--- config.mk ---
export PLATFORM = ihp-sg13g2
export DESIGN_NAME = trigger_sequencer
export DESIGN_NICKNAME = d
export VERILOG_FILES = /design/src/rtl/trigger_sequencer.sv
export SDC_FILE = /design/constraint.sdc
export NUM_CORES = 1
export LEC_CHECK = 0
export BUFFER_PORTS_ARGS = -buffer_cell sg13g2_buf_4
export CORE_UTILIZATION = 50
export CTS_BUF_LIST = sg13g2_buf_8 sg13g2_buf_16
export DETAILED_ROUTE_END_ITERATION = 10
export HOLD_SLACK_MARGIN = 0.02
export PLACE_DENSITY = 0.75
export SYNTH_ARGS = -nofsm -noshare
export SYNTH_HDL_FRONTEND = slang
export SYNTH_SLANG_ARGS = --single-unit
--- constraint.sdc ---
create_clock -name clkA -period 1.52 [get_ports clkA]
set_input_delay 0.304 -clock clkA [delete_from_list [all_inputs] [get_ports clkA]]
set_output_delay 0.304 -clock clkA [all_outputs]
set_load 0.01 [all_outputs]
--- src/rtl/trigger_sequencer.sv ---
// Trigger sequencer: issues a programmed number of trigger trials on trg and
// runs a four-phase handshake against a done flag arriving from another clock domain.
module trigger_sequencer #(
    parameter int CNT_W = 8,
    parameter int GAP_W = 4,
    parameter int TO_W  = 6
) (
    input  logic             clkA,
    input  logic             rst,
    input  logic             start,
    input  logic             abort,
    input  logic [CNT_W-1:0] n_trials,
    input  logic [GAP_W-1:0] gap,
    input  logic             done_async,
    output logic             trg,
    output logic             busy,
    output logic [CNT_W-1:0] trial_cnt,
    output logic             finished,
    output logic             timeout_err
);

    typedef enum logic [2:0] {
        ST_IDLE    = 3'd0,
        ST_ARM     = 3'd1,
        ST_RELEASE = 3'd2,
        ST_GAP     = 3'd3,
        ST_FINISH  = 3'd4,
        ST_ERROR   = 3'd5
    } state_t;

    localparam logic [CNT_W-1:0] CNT_ZERO = {CNT_W{1'b0}};
    localparam logic [CNT_W-1:0] CNT_ONE  = {{(CNT_W-1){1'b0}}, 1'b1};
    localparam logic [GAP_W-1:0] GAP_ZERO = {GAP_W{1'b0}};
    localparam logic [GAP_W-1:0] GAP_ONE  = {{(GAP_W-1){1'b0}}, 1'b1};
    localparam logic [TO_W-1:0]  TO_ZERO  = {TO_W{1'b0}};
    localparam logic [TO_W-1:0]  TO_ONE   = {{(TO_W-1){1'b0}}, 1'b1};
    // The counter reaches its all-ones value on the edge that leaves the phase,
    // so the decision is taken one count earlier.
    localparam logic [TO_W-1:0]  TO_LAST  = {TO_W{1'b1}} - TO_ONE;

    state_t           state_r;
    state_t           state_nx_s;
    logic [1:0]       sync_r;
    logic             done_s;
    logic [CNT_W-1:0] n_r;
    logic [GAP_W-1:0] gap_r;
    logic [CNT_W-1:0] trial_cnt_r;
    logic [CNT_W-1:0] cnt_plus1_s;
    logic [GAP_W-1:0] gap_cnt_r;
    logic [TO_W-1:0]  to_cnt_r;
    logic             trg_r;
    logic             busy_r;
    logic             finished_r;
    logic             timeout_err_r;
    logic             accept_s;
    logic             trial_done_s;

    assign done_s      = sync_r[1];
    assign cnt_plus1_s = trial_cnt_r + CNT_ONE;

    // Two-flop synchronizer for the done flag from the clkB domain.
    always_ff @(posedge clkA) begin
        if (rst) begin
            sync_r <= 2'b00;
        end else begin
            sync_r <= {sync_r[0], done_async};
        end
    end

    // Next-state decode; abort outranks acknowledge and timeout.
    always_comb begin
        state_nx_s   = state_r;
        accept_s     = 1'b0;
        trial_done_s = 1'b0;
        case (state_r)
            ST_IDLE: begin
                if (start) begin
                    accept_s   = 1'b1;
                    state_nx_s = (n_trials == CNT_ZERO) ? ST_FINISH : ST_ARM;
                end else begin
                    state_nx_s = ST_IDLE;
                end
            end
            ST_ARM: begin
                if (abort) begin
                    state_nx_s = ST_IDLE;
                end else if (done_s) begin
                    state_nx_s = ST_RELEASE;
                end else if (to_cnt_r == TO_LAST) begin
                    state_nx_s = ST_ERROR;
                end else begin
                    state_nx_s = ST_ARM;
                end
            end
            ST_RELEASE: begin
                if (abort) begin
                    state_nx_s = ST_IDLE;
                end else if (!done_s) begin
                    trial_done_s = 1'b1;
                    if (cnt_plus1_s == n_r) begin
                        state_nx_s = ST_FINISH;
                    end else if (gap_r == GAP_ZERO) begin
                        state_nx_s = ST_ARM;
                    end else begin
                        state_nx_s = ST_GAP;
                    end
                end else if (to_cnt_r == TO_LAST) begin
                    state_nx_s = ST_ERROR;
                end else begin
                    state_nx_s = ST_RELEASE;
                end
            end
            ST_GAP: begin
                if (abort) begin
                    state_nx_s = ST_IDLE;
                end else if (gap_cnt_r == gap_r) begin
                    state_nx_s = ST_ARM;
                end else begin
                    state_nx_s = ST_GAP;
                end
            end
            ST_FINISH: begin
                state_nx_s = ST_IDLE;
            end
            ST_ERROR: begin
                state_nx_s = ST_IDLE;
            end
            default: begin
                state_nx_s = ST_IDLE;
            end
        endcase
    end

    // State register.
    always_ff @(posedge clkA) begin
        if (rst) begin
            state_r <= ST_IDLE;
        end else begin
            state_r <= state_nx_s;
        end
    end

    // Run parameters, trial counter, gap and timeout counters.
    always_ff @(posedge clkA) begin
        if (rst) begin
            n_r         <= CNT_ZERO;
            gap_r       <= GAP_ZERO;
            trial_cnt_r <= CNT_ZERO;
            gap_cnt_r   <= GAP_ZERO;
            to_cnt_r    <= TO_ZERO;
        end else begin
            if (accept_s) begin
                n_r         <= n_trials;
                gap_r       <= gap;
                trial_cnt_r <= CNT_ZERO;
            end else if (trial_done_s) begin
                trial_cnt_r <= cnt_plus1_s;
            end else begin
                trial_cnt_r <= trial_cnt_r;
            end

            if (state_r == ST_GAP && state_nx_s == ST_GAP) begin
                gap_cnt_r <= gap_cnt_r + GAP_ONE;
            end else begin
                gap_cnt_r <= GAP_ZERO;
            end

            // Any state change clears the timeout count, covering every entry to ARM or RELEASE.
            if (state_nx_s != state_r) begin
                to_cnt_r <= TO_ZERO;
            end else if (state_r == ST_ARM || state_r == ST_RELEASE) begin
                to_cnt_r <= to_cnt_r + TO_ONE;
            end else begin
                to_cnt_r <= TO_ZERO;
            end
        end
    end

    // Outputs registered from the next state so they align with the state register.
    always_ff @(posedge clkA) begin
        if (rst) begin
            trg_r         <= 1'b0;
            busy_r        <= 1'b0;
            finished_r    <= 1'b0;
            timeout_err_r <= 1'b0;
        end else begin
            trg_r      <= (state_nx_s == ST_ARM);
            busy_r     <= (state_nx_s != ST_IDLE);
            finished_r <= (state_nx_s == ST_FINISH);
            if (accept_s) begin
                timeout_err_r <= 1'b0;
            end else if (state_nx_s == ST_ERROR) begin
                timeout_err_r <= 1'b1;
            end else begin
                timeout_err_r <= timeout_err_r;
            end
        end
    end

    assign trg         = trg_r;
    assign busy        = busy_r;
    assign trial_cnt   = trial_cnt_r;
    assign finished    = finished_r;
    assign timeout_err = timeout_err_r;

endmodule

* After elaboration in Yosys (flattened, before gate mapping)
Cells that the tools add are included.
Word-level totals: output and inout port bits 12, bits of input ports 17, memory bits (read-only) 0, bits in registers 39, latch bits 0, memory bits (writable) 0, memories 0
Cells by class: shift-type cells 0, add/subtract/negate cells 3, muxes and demuxes 18, divide/modulo/power cells 0, $mul 0, reduce and logical (&&, ||, !) cells 9, bitwise logic cells 2, magnitude comparators 0, eq/ne operators 11
Operators by type and width (count):
- 2-to-1 mux 3 bit | 9
- case mux 3 bit (4 select lines) | 1
- == test 3 x 2 -> 1 bit, second input constant | 3
- adder 8 x 1 -> 8 bit, second input constant | 1
- == test 8 bit | 1
- zero test 8 bit | 1
- adder 6 x 1 -> 6 bit, second input constant | 1
- == test 3 x 1 -> 1 bit, second input constant | 2
- == test 3 bit, second input constant | 2
- == test 6 bit, second input constant | 1
- 2-to-1 mux 2 bit | 3
- 2-to-1 mux 1 bit | 5
- adder 4 x 1 -> 4 bit, second input constant | 1
- == test 4 bit | 1
- zero test 4 bit | 1
- OR reduction 2 bit | 2
- zero test 3 bit | 1
- inequality test 3 bit | 1
- nonzero test 3 bit | 1
- OR reduction 3 bit | 1
- NOT 1 bit | 2
- logical AND 1 bit | 1
- logical OR 1 bit | 1

* Logic depth before layout (Yosys ltp)
Gate-level depths: netlist (run 1).
depth in word-level cells 10, gate-level depth with buffers 7, mapped depth without buffers 7

* Least setup slack after synthesis (run 1)
Ideal clock, no wire load.
kind register to register, from reg trial_cnt_r[0], in the netlist trial_cnt[0], to reg trg_r, in the netlist trg, arrival 1.383 ns, stages on the path, launching flop included 8, path slack 0.017 ns, data required time 1.400 ns, library setup time 0.120 ns, path through dfrbpq_1 -> and4_2 -> nand3_1 -> a21o_1 -> a221oi_1 -> nand2b_1 -> and2_2 -> and4_1
Between the ends: word-level cells in the longest chain between the ends 7
RTL lines:
- from (decl) | RTL line 47 | logic [CNT_W-1:0] trial_cnt_r;
- from (signal assigned) | RTL line 157 | trial_cnt_r <= cnt_plus1_s;
- from (signal assigned) | RTL line 159 | trial_cnt_r <= trial_cnt_r;
- adder 8 x 1 -> 8 bit | RTL line 59 | assign cnt_plus1_s = trial_cnt_r + CNT_ONE;
- == test 8 bit | RTL line 100 | if (cnt_plus1_s == n_r) begin
- 2-to-1 mux 3 bit | RTL line 100
- 2-to-1 mux 3 bit | RTL line 98 | end else if (!done_s) begin
- 2-to-1 mux 3 bit | RTL line 96 | if (abort) begin
- case mux 3 bit (4 select lines) | RTL line 75 | case (state_r)
- == test 3 x 1 -> 1 bit | RTL line 187 | trg_r <= (state_nx_s == ST_ARM);
- to (signal assigned) | RTL line 187
- to (decl) | RTL line 51 | logic trg_r;
No other way between the ends. A chain may end at the register's enable or synchronous reset.

* Worst setup path after layout (run 1)
from reg trial_cnt_r[0], in the netlist trial_cnt[0], to reg to_cnt_r[5]
Between the ends: word-level cells in the longest chain between the ends 8
RTL lines:
- adder 8 x 1 -> 8 bit | RTL line 59
- == test 8 bit | RTL line 100
- 2-to-1 mux 3 bit | RTL line 100
- 2-to-1 mux 3 bit | RTL line 98
- 2-to-1 mux 3 bit | RTL line 96
- case mux 3 bit (4 select lines) | RTL line 75
- inequality test 3 bit | RTL line 169 | if (state_nx_s != state_r) begin
- OR reduction 3 bit (no line)
- to (signal assigned) | RTL line 172 | to_cnt_r <= to_cnt_r + TO_ONE;
- to (decl) | RTL line 50 | logic [TO_W-1:0] to_cnt_r;
No other way between the ends.

==> impl_metrics.json, run 1 <==
{
  "outcome": "finished, final reports clean",
  "switchingPower_w": 0.0003658,
  "finalHoldViolations": 0,
  "antenna_found_initial": 0,
  "setup_viol": 0,
  "yosys.area_share.simple": 0.2859,
  "pwr-share-clk": 0.304,
  "coreArea_mm2": 0.007225,
  "slew-limit-headroom": 0.9058,
  "tap_cells": 0,
  "syn_to_final_growth_pct": 30.01,
  "crit_top_cell": "nor3_1",
  "crit_slowest_cell": "and4_2",
  "vdd_drop_max_mv": 4.182,
  "synth_area_per_cell_um2": 16.35,
  "timing.hold.ws_ns": 0.2560,
  "leakagePower_nw": 167.4,
  "portBuffers": 28,
  "drtIter0Drc": 85,
  "syn_area_mm2": 0.003827,
  "avgRoutedWirePerCell_um": 19.81,
  "synth_seq_area_share": 0.4993,
  "syn_inst": 234,
  "grt.total_usage": 0.06204,
  "power.total_w": 0.002301,
  "metal3_usage": 0.09362,
  "worst-path-max-fanout": 6,
  "fin_ws_ns": 0.03485,
  "drc": 0,
  "max_stage_delay_ns": 0.21,
  "globalRoutemetal2Util": 0.1620,
  "antenna_left": 0,
  "synth_compound_area_frac": 0.07492,
  "numCtsBuffers": 9,
  "via_per_inst": 5.523,
  "final_cell_mix": "39 x tiehi, 36 x dfrbpq_1, 35 x nand2_1",
  "seqPwrFrac": 0.627,
  "fin_crit_sh": 0.9771,
  "firstDrtPassIters": 4,
  "ys_types": 29,
  "use_metal4": 0.001543,
  "synth.mux.area_fraction": 0.009957,
  "io_pins": 29,
  "worstSetupStartpointType": "flip-flop",
  "holdBufCountCts": 0,
  "hold_class": "flip-flop to flip-flop",
  "post-place-ws_ns": -0.02460,
  "max_freq_mhz": 673.3,
  "dp_hpwl_mm": 5.052,
  "dp_cells": 312,
  "die_w_um": 122.5,
  "htree_levels": 3,
  "synth_comb_area_leader": "simple AND/OR/NAND/NOR gates",
  "worstPathRequired_ns": 1.56,
  "ys_seq_elements": 39,
  "switching_share": 0.1590,
  "stdcell_count": 331,
  "gr-total-overflow": 0,
  "cp.arrival_ns": 1.52,
  "power.internal_w": 0.001935,
  "top_usage_layer": "Metal2",
  "insertion_delay_ns": 0.17,
  "dieArea_mm2": 0.01500,
  "fin_util": 0.6886,
  "slew_violations": 0,
  "antenna_cells": 0,
  "worst_slew_pin_slew_ns": 0.2363,
  "fanout_violations": 0,
  "clk_path_buf_depth": 2,
  "final_common_cell": "tiehi",
  "rows": 22,
  "grt_max_degree": 9,
  "pwr_density_cell_mw_per_mm2": 462.5,
  "yosysWarnings": 1,
  "place.gp.congestion": 0.4765,
  "max_cap_violations": 0,
  "initial_core_util": 0.5296,
  "path_cells": "and4_2, nand3_1, a21o_1, buf_1, and2_1, nor3_1, a21oi_2, nor3_1",
  "timing_worst_setup_path_type": "flip-flop to flip-flop",
  "synthXorXnorAreaFrac": 0.1062,
  "finalCriticalPeriod_ns": 1.485,
  "grt_pass1_wl_mm": 10.66,
  "clock-sinks": 39,
  "die_h_um": 122.5,
  "pwr-share-comb": 0.069,
  "cts_root_buf": "buf_8",
  "drive_above_1_share": 0.1752,
  "rsz0062_at_grt": "true",
  "fin_worst_skew_ns": 0.002442,
  "vias": 1828,
  "cp-end-kind": "flip-flop",
  "num-nets-final": 349,
  "wl_mm": 6.558,
  "clk_pin_slew_worst_paths_ns": 0.03,
  "grt_pass1_vias": 1840,
  "cts_tree": "built"
}
==> final timing paths <==
path                            cells after the start  slack (ns)     endpoint          from
worst min register to register                      1        0.26    sync_r[1]     sync_r[0]
worst max register to register                      8        0.03  to_cnt_r[5]  trial_cnt[0]
worst min-delay path                                1        0.26    sync_r[1]     sync_r[0]
worst max-delay path                                8        0.03  to_cnt_r[5]  trial_cnt[0]
==> power by group through the flow <==
stage | Clock, W | Sequential [W] | Combinational, W
floorplan | 0 | 0.00145 | 0.0000928
global placement | 0 | 0.00145 | 0.000143
detailed placement | 0 | 0.00145 | 0.000146
CTS | 0.000715 | 0.00144 | 0.000148
global route | 0.000755 | 0.00144 | 0.000179
finish | 0.000700 | 0.00144 | 0.000159
==> layer usage <==
layer	up-vias	routed length [um]
Metal1	992	-
Metal2	779	3620
Metal3	57	2670
Metal4	0	268
Metal5	-	0
==> final cells by class <==
class	instances	area, um^2
Clock inverter	1	5.443
Fill cell	353	2250
Clock buffer	9	212.3
Multi-Input combinational cell	181	1883
Inverter	6	32.66
Tie cell	39	283.0
Sequential cell	39	1916
Timing Repair Buffer	56	642.3
==> kinds of logic after synthesis <==
family          Yosys count
compound gates           29
xor+xnor                 28
buf+inv                  13
flops                    39
mux                       2
other cells               1
simple gates            122
==> stage by stage <==
step / instance area, um^2 / TNS (ns)
2_1_floorplan: 4102 / 0
3_3_place_gp: 4601 / 0
3_5_place_dp: 4601 / -0.1075
4_1_cts: 4834 / 0
5_1_grt: 4975 / -0.1837
6_report: 4975 / 0
==> worst max-delay path, delay by kind of cell, from the launching register on <==
kind                   cells  cell delay, ns
AOI/OAI and AO/OA          2            0.37
buffers and inverters      1            0.09
DFF                        1            0.19
and+or+nand+nor            5            0.71
==> what timing repair did <==
action                     CTS  global route
setup buffers                1             8
pin swaps                    0             6
resized for setup            0            15
setup endpoints to repair    6            10
cloned                       0             0
==> registers in the layout, summed over array words and instances (netlist names), 2 cells and up <==
| name | count |
|---|---|
| state_r | 3 |
| to_cnt_r | 6 |
| trial_cnt | 8 |
| gap_r | 4 |
| n_r | 8 |
| sync_r | 2 |
| gap_cnt_r | 4 |
==> synth_stat cells, drive strengths merged <==
cell	count	area [um^2]
nand3	9	81.65
dfrbpq	39	1911
nand4	5	54.43
inv	6	32.66
o21ai	4	36.29
a221oi	3	43.55
nand3b	4	50.80
nor3	17	154.2
and3	5	63.50
and2	5	47.17
nor2b	7	63.50
a21o	2	25.40
or4	1	14.52
tiehi	1	7.258
nand2b	7	63.50
xor2	11	159.7
nor4	5	54.43
buf	7	50.80
xnor2	17	246.8
nor2	16	116.1
and4	3	45.36
or2	2	18.14
mux2	2	38.10
or3	1	12.70
nand2	35	254.0
a21oi	20	181.4
Note: power is estimated with default switching activity, not from simulation.
==> run 2, diff against run 1 <==
- ABC_AREA: not set -> 1
==> run 2 against run 1 <==
The flow now finishes with violations (setup timing); clock-buffer cell count unchanged; via count decreased by 3.6%; core utilization decreased by 0.93 points; maximum frequency decreased by 2.3%; synthesized area decreased by 2.2%; clock skew about the same; flip-flop and latch count unchanged; sequential power about the same; design area decreased by 2.4%; clock power about the same; critical path type unchanged.
==> impl_metrics.json, run 2 <==
{
  "outcome": "complete, but fails checks",
  "failed_checks": "setup timing",
  "holdBufCountCts": 0,
  "gr-total-overflow": 0,
  "firstDrtPassIters": 4,
  "timing_worst_setup_path_type": "flip-flop to flip-flop",
  "synth.mux.area_fraction": 0,
  "synth_area_per_cell_um2": 14.56,
  "finalCriticalPeriod_ns": 1.520,
  "cts_tree": "built",
  "pwr_density_cell_mw_per_mm2": 472.2,
  "slew_violations": 0,
  "ys_seq_elements": 39,
  "wl_metal3_mm": 2.829,
  "cp-end-kind": "flip-flop",
  "rows": 22,
  "grt.total_usage": 0.06327,
  "drive_above_1_share": 0.2165,
  "via_per_inst": 5.023,
  "worstPathRequired_ns": 1.56,
  "timing.rr.start": "trial_cnt[0]",
  "rsz0062_at_grt": "true",
  "grt_pass1_vias": 1825,
  "final_common_cell": "tiehi",
  "drtIter0Drc": 76,
  "yosys.area.top_type_share": 0.5107,
  "antenna_found_initial": 0,
  "grt_max_degree": 9,
  "worstSetupStartpointType": "flip-flop",
  "cts_root_buf": "buf_8",
  "coreArea_mm2": 0.007145,
  "worst_slew_pin_slew_ns": 0.2029,
  "antenna_cells": 0,
  "ys_types": 21,
  "yosysMostFrequentCell": "nand2_1",
  "htree_levels": 3,
  "slew-limit-headroom": 0.9191,
  "portBuffers": 28,
  "finalHoldViolations": 0,
  "wl_metal2_mm": 3.344,
  "dp_hpwl_mm": 4.944,
  "synth_area_leaders": "dfrbpq_1 51%, nand2_1 8.0%, a21oi_1 6.1%, inv_1 5.4%, nand3_1 4.8%",
  "wl_mm": 6.229,
  "tap_cells": 0,
  "num-nets-final": 369,
  "io_pins": 29,
  "synth_area_leader_cell": "dfrbpq_1",
  "dieArea_mm2": 0.01476,
  "worst-path-max-fanout": 6,
  "synthXorXnorAreaFrac": 0.04268,
  "n_fill_cell": 363,
  "yosys.area_share.simple": 0.2682,
  "fanout_violations": 0,
  "power.total_w": 0.002292,
  "synth_commonest_cells": "41 x nand2_1, 39 x dfrbpq_1, 37 x inv_1, 25 x a21oi_1",
  "setup_viol": 1,
  "cp.arrival_ns": 1.56,
  "synthFlopType": "dfrbpq_1",
  "hold_depth": 1,
  "drc": 0,
  "fin_util": 0.6793,
  "syn_area_mm2": 0.003741,
  "min-delay-start": "sync_r[0]",
  "grt_pass1_wl_mm": 10.18,
  "insertion_delay_ns": 0.17,
  "final_cell_mix": "39 x tiehi, 37 x inv_1, 37 x dfrbpq_1",
  "worst-r2r-setup-slack_ns": -0.0004,
  "clk_path_buf_depth": 2,
  "dp_cells": 335,
  "fin_ws_ns": -0.0003537,
  "die_w_um": 121.5,
  "antenna_left": 0,
  "synth_seq_area_share": 0.5107,
  "ff2ff_path_depth": 15,
  "clk_pin_slew_worst_paths_ns": 0.03,
  "initial_core_util": 0.5236,
  "max_freq_mhz": 657.7,
  "place.gp.congestion": 0.4683,
  "highest_layer": "Metal4",
  "leakagePower_nw": 168.9,
  "fin_crit_sh": 1.000,
  "post-place-ws_ns": -0.1038,
  "clock-sinks": 39,
  "min_to": "sync_r[1]",
  "syn_inst": 257,
  "regToRegEndpoint": "to_cnt_r[1]",
  "synth_compound_area_frac": 0.1130,
  "dr_wl_metal4_um": 55,
  "setup_tns_ns": -0.0003537,
  "yosysWarnings": 1,
  "vias": 1763,
  "hold_class": "flip-flop to flip-flop",
  "fin_worst_skew_ns": 0.002487,
  "die_h_um": 121.5,
  "synth_comb_area_leader": "simple AND/OR/NAND/NOR gates",
  "avgRoutedWirePerCell_um": 17.75,
  "max_cap_violations": 0,
  "numCtsBuffers": 9,
  "vdd_drop_max_mv": 6.190,
  "syn_to_final_growth_pct": 29.73,
  "stdcell_count": 351
}
==> run 2: cell types whose count changed after synthesis, sizes merged, moves of 4 or more <==
cell    previous run  this run
nand2b             7         1
a21oi             20        26
and3               5         0
and2               5         1
o21ai              4        20
inv                6        37
xnor2             17         3
nor3              17         7
nand2             35        49
nand3              9        20
nor2b              7        13
==> run 2: repair_timing <==
item                                    in CTS  in global routing
endpoints found under the setup margin      12                 13
pin swaps                                    2                 13
resized for setup                            7                 17
setup buffers                                2                  4
hold endpoints to repair                     0                  0
==> run 2: through the flow <==
step	instance area (um^2)	hold slack [ns]
4_1_cts	4766	0.2569
6_report	4854	0.2552
5_1_grt	4854	0.2735
3_5_place_dp	4514	0.2491
3_3_place_gp	4514	0.2488
2_1_floorplan	4017	0.2432
==> run 2: area by class of cell <==
type | count | area, um^2 | share of cell area
timing repair buffer | 51 | 584.2 | 0.1204
sequential | 39 | 1914 | 0.3944
multi-input combinational | 175 | 1651 | 0.3402
inverter | 37 | 203.2 | 0.04187
tie | 39 | 283.0 | 0.05832
clock inverter | 1 | 5.443 | 0.001121
clock buffer | 9 | 212.3 | 0.04374
==> run 2: routing by layer <==
layer	track usage	vias to the layer above
Metal1	-	1013
Metal2	0.1496	739
Metal3	0.1081	11
Metal4	0	0
Metal5	0	-
==> run 2: power by group <==
group | switching, W | internal, W
Clock | 0.000261 | 0.000436
Combinational | 0.0000855 | 0.0000628
Sequential | 0.0000128 | 0.00143
==> run 2: worst max path at each step <==
stage | endpoint | from | slack, ns | cells after the start
detailed placement | to_cnt_r[5] | trial_cnt[0] | -0.10 | 17
global placement | to_cnt_r[4] | trial_cnt[0] | -0.06 | 17
global route | to_cnt_r[5] | trial_cnt[0] | -0.18 | 16
CTS | to_cnt_r[5] | trial_cnt[0] | -0.02 | 15
finish | to_cnt_r[1] | trial_cnt[0] | -0.0004 | 15
floorplan | to_cnt_r[0] | trial_cnt[0] | 0.09 | 14
==> run 2: cell families after synthesis <==
family	Yosys count
xor gates and xnor gates	11
buffers and inverters	42
other	1
and+or+nand+nor	118
DFF	39
AOI/OAI and AO/OA	46
==> run 2: critical path, cell delays in order (launching register included) <==
cell and delay (ns):
dfrbpq_2 0.20, buf_2 0.09, buf_2 0.08, xor2_1 0.09, nand3_1 0.12, nor2_2 0.10, nand2_2 0.06, nor2_2 0.06
nand2_2 0.05, nor2_2 0.07, nand3_1 0.08, nand2_1 0.06, nand3_1 0.09, a21oi_2 0.08, nand2_2 0.10, nor2b_1 0.07
==> run 3, diff against run 2 <==
- RECOVER_POWER: not set -> 50
==> run 3 against run 2 <==
The flow still finishes with violations (setup timing); critical path depth unchanged; clock skew about the same; clock power about the same; non-clock buffer count unchanged; clock-buffer cell count unchanged; via count increased by 0.11%; sequential power about the same; global-route usage unchanged; sequential share of layout area unchanged; combinational power about the same; design area unchanged; die area unchanged; largest cell class unchanged.
==> impl_metrics.json, run 3 (synthesis results as in run 2) <==
{
  "fin_worst_skew_ns": 0.002459,
  "place_area_mm2": 0.004514,
  "timing.hold.ws_ns": 0.2552,
  "cp-end-kind": "flip-flop",
  "worstPathRequired_ns": 1.56,
  "worst-r2r-setup-slack_ns": -0.0003,
  "final_common_cell": "tiehi",
  "via_per_inst": 5.028,
  "fin_ws_ns": -0.0002899,
  "worstSetupStartpointType": "flip-flop",
  "vdd_drop_max_mv": 6.185,
  "clk_pin_slew_worst_paths_ns": 0.03,
  "ff2ff_path_depth": 15,
  "hold_class": "flip-flop to flip-flop",
  "slew-limit-headroom": 0.9191,
  "finalHoldViolations": 0,
  "grt_pass1_vias": 1825,
  "leakagePower_nw": 167.5,
  "worst-path-max-fanout": 6,
  "drtIter0Drc": 76,
  "pwr_density_cell_mw_per_mm2": 471.9,
  "wl_mm": 6.251,
  "die_h_um": 121.5,
  "final_cell_mix": "39 x tiehi, 37 x inv_1, 37 x dfrbpq_1",
  "hold_depth": 1,
  "cts_root_buf": "buf_8",
  "gr-total-overflow": 0,
  "insertion_delay_ns": 0.17,
  "cts_tree": "built",
  "vias": 1765,
  "fanout_violations": 0,
  "grt.total_usage": 0.06327,
  "dp_hpwl_mm": 4.944,
  "antenna_found_initial": 0,
  "setup_viol": 1,
  "tap_cells": 0,
  "max_freq_mhz": 657.8,
  "worst_slew_pin_slew_ns": 0.2029,
  "drc": 0,
  "clk_path_buf_depth": 2,
  "die_w_um": 121.5,
  "min-delay-start": "sync_r[0]",
  "setup_tns_ns": -0.0002899,
  "rows": 22,
  "dieArea_mm2": 0.01476,
  "slew_violations": 0,
  "portBuffers": 28,
  "cp.arrival_ns": 1.56,
  "drive_above_1_share": 0.1937,
  "avgRoutedWirePerCell_um": 17.81,
  "n_fill_cell": 363,
  "min_to": "sync_r[1]",
  "grt_max_degree": 9,
  "num-nets-final": 369,
  "syn_to_final_growth_pct": 29.73,
  "coreArea_mm2": 0.007145,
  "antenna_cells": 0,
  "numCtsBuffers": 9,
  "clock-sinks": 39,
  "place.gp.congestion": 0.4683,
  "htree_levels": 3,
  "fin_crit_sh": 1.000,
  "max_cap_violations": 0,
  "timing_worst_setup_path_type": "flip-flop to flip-flop",
  "antenna_left": 0,
  "final_area_mm2": 0.004854,
  "initial_core_util": 0.5236,
  "finalCriticalPeriod_ns": 1.520,
  "failed_checks": "setup timing",
  "firstDrtPassIters": 4,
  "post-place-ws_ns": -0.1038,
  "rsz0062_at_grt": "true",
  "regToRegEndpoint": "to_cnt_r[1]",
  "timing.rr.start": "trial_cnt[0]",
  "grt_pass1_wl_mm": 10.18,
  "io_pins": 29,
  "holdBufCountCts": 0,
  "outcome": "complete, but fails checks"
}
run 3: per-layer routing:
metal	track usage	vias up	routed length, um
Metal5	0	-	0
Metal3	0.1081	11	2837
Metal1	-	1013	-
Metal4	0	0	55
Metal2	0.1496	741	3357
run 3: critical path, stage by stage, from the launching register on:
cell	delay, ns
dfrbpq_2	0.20
buf_2	0.09
buf_2	0.08
xor2_1	0.09
nand3_1	0.12
nor2_2	0.10
nand2_2	0.06
nor2_2	0.06
nand2_2	0.05
nor2_2	0.07
nand3_1	0.08
nand2_1	0.06
nand3_1	0.09
a21oi_2	0.08
nand2_2	0.10
nor2b_1	0.07
run 3: through the flow:
stage	power [W]	utilization	cells
6_report	0.002290	0.6793	351
3_3_place_gp	0.001597	0.6318	335
4_1_cts	0.002303	0.6671	347
3_5_place_dp	0.001599	0.6318	335
2_1_floorplan	0.001543	-	295
5_1_grt	0.002368	0.6793	351
run 3: how the worst max path moves through the flow:
stage	start	end	slack (ns)	cells after the start
floorplan	trial_cnt[0]	to_cnt_r[0]	0.09	14
detailed placement	trial_cnt[0]	to_cnt_r[5]	-0.10	17
finish	trial_cnt[0]	to_cnt_r[1]	-0.0003	15
CTS	trial_cnt[0]	to_cnt_r[5]	-0.02	15
global route	trial_cnt[0]	to_cnt_r[5]	-0.18	16
global placement	trial_cnt[0]	to_cnt_r[4]	-0.06	17
run 3: layout make-up:
class	instances	area, um^2	area share
clock buffer	9	212.3	0.04374
clock inverter	1	5.443	0.001121
inverter	37	203.2	0.04187
multi-input combinational	175	1651	0.3402
sequential	39	1914	0.3944
tie	39	283.0	0.05832
timing repair buffer	51	584.2	0.1204
run 3: report_power, final:
group / switching, W / internal [W]
clock: 0.000261 / 0.000436
combinational: 0.0000855 / 0.0000618
sequential: 0.0000124 / 0.00143
total: 0.000359 / 0.00193
run 3: timing repair:
action	4_1_cts	5_1_grt
endpoints found under the setup margin	12	13
pin swaps	2	13
setup buffers	2	4
gates resized for setup	7	17
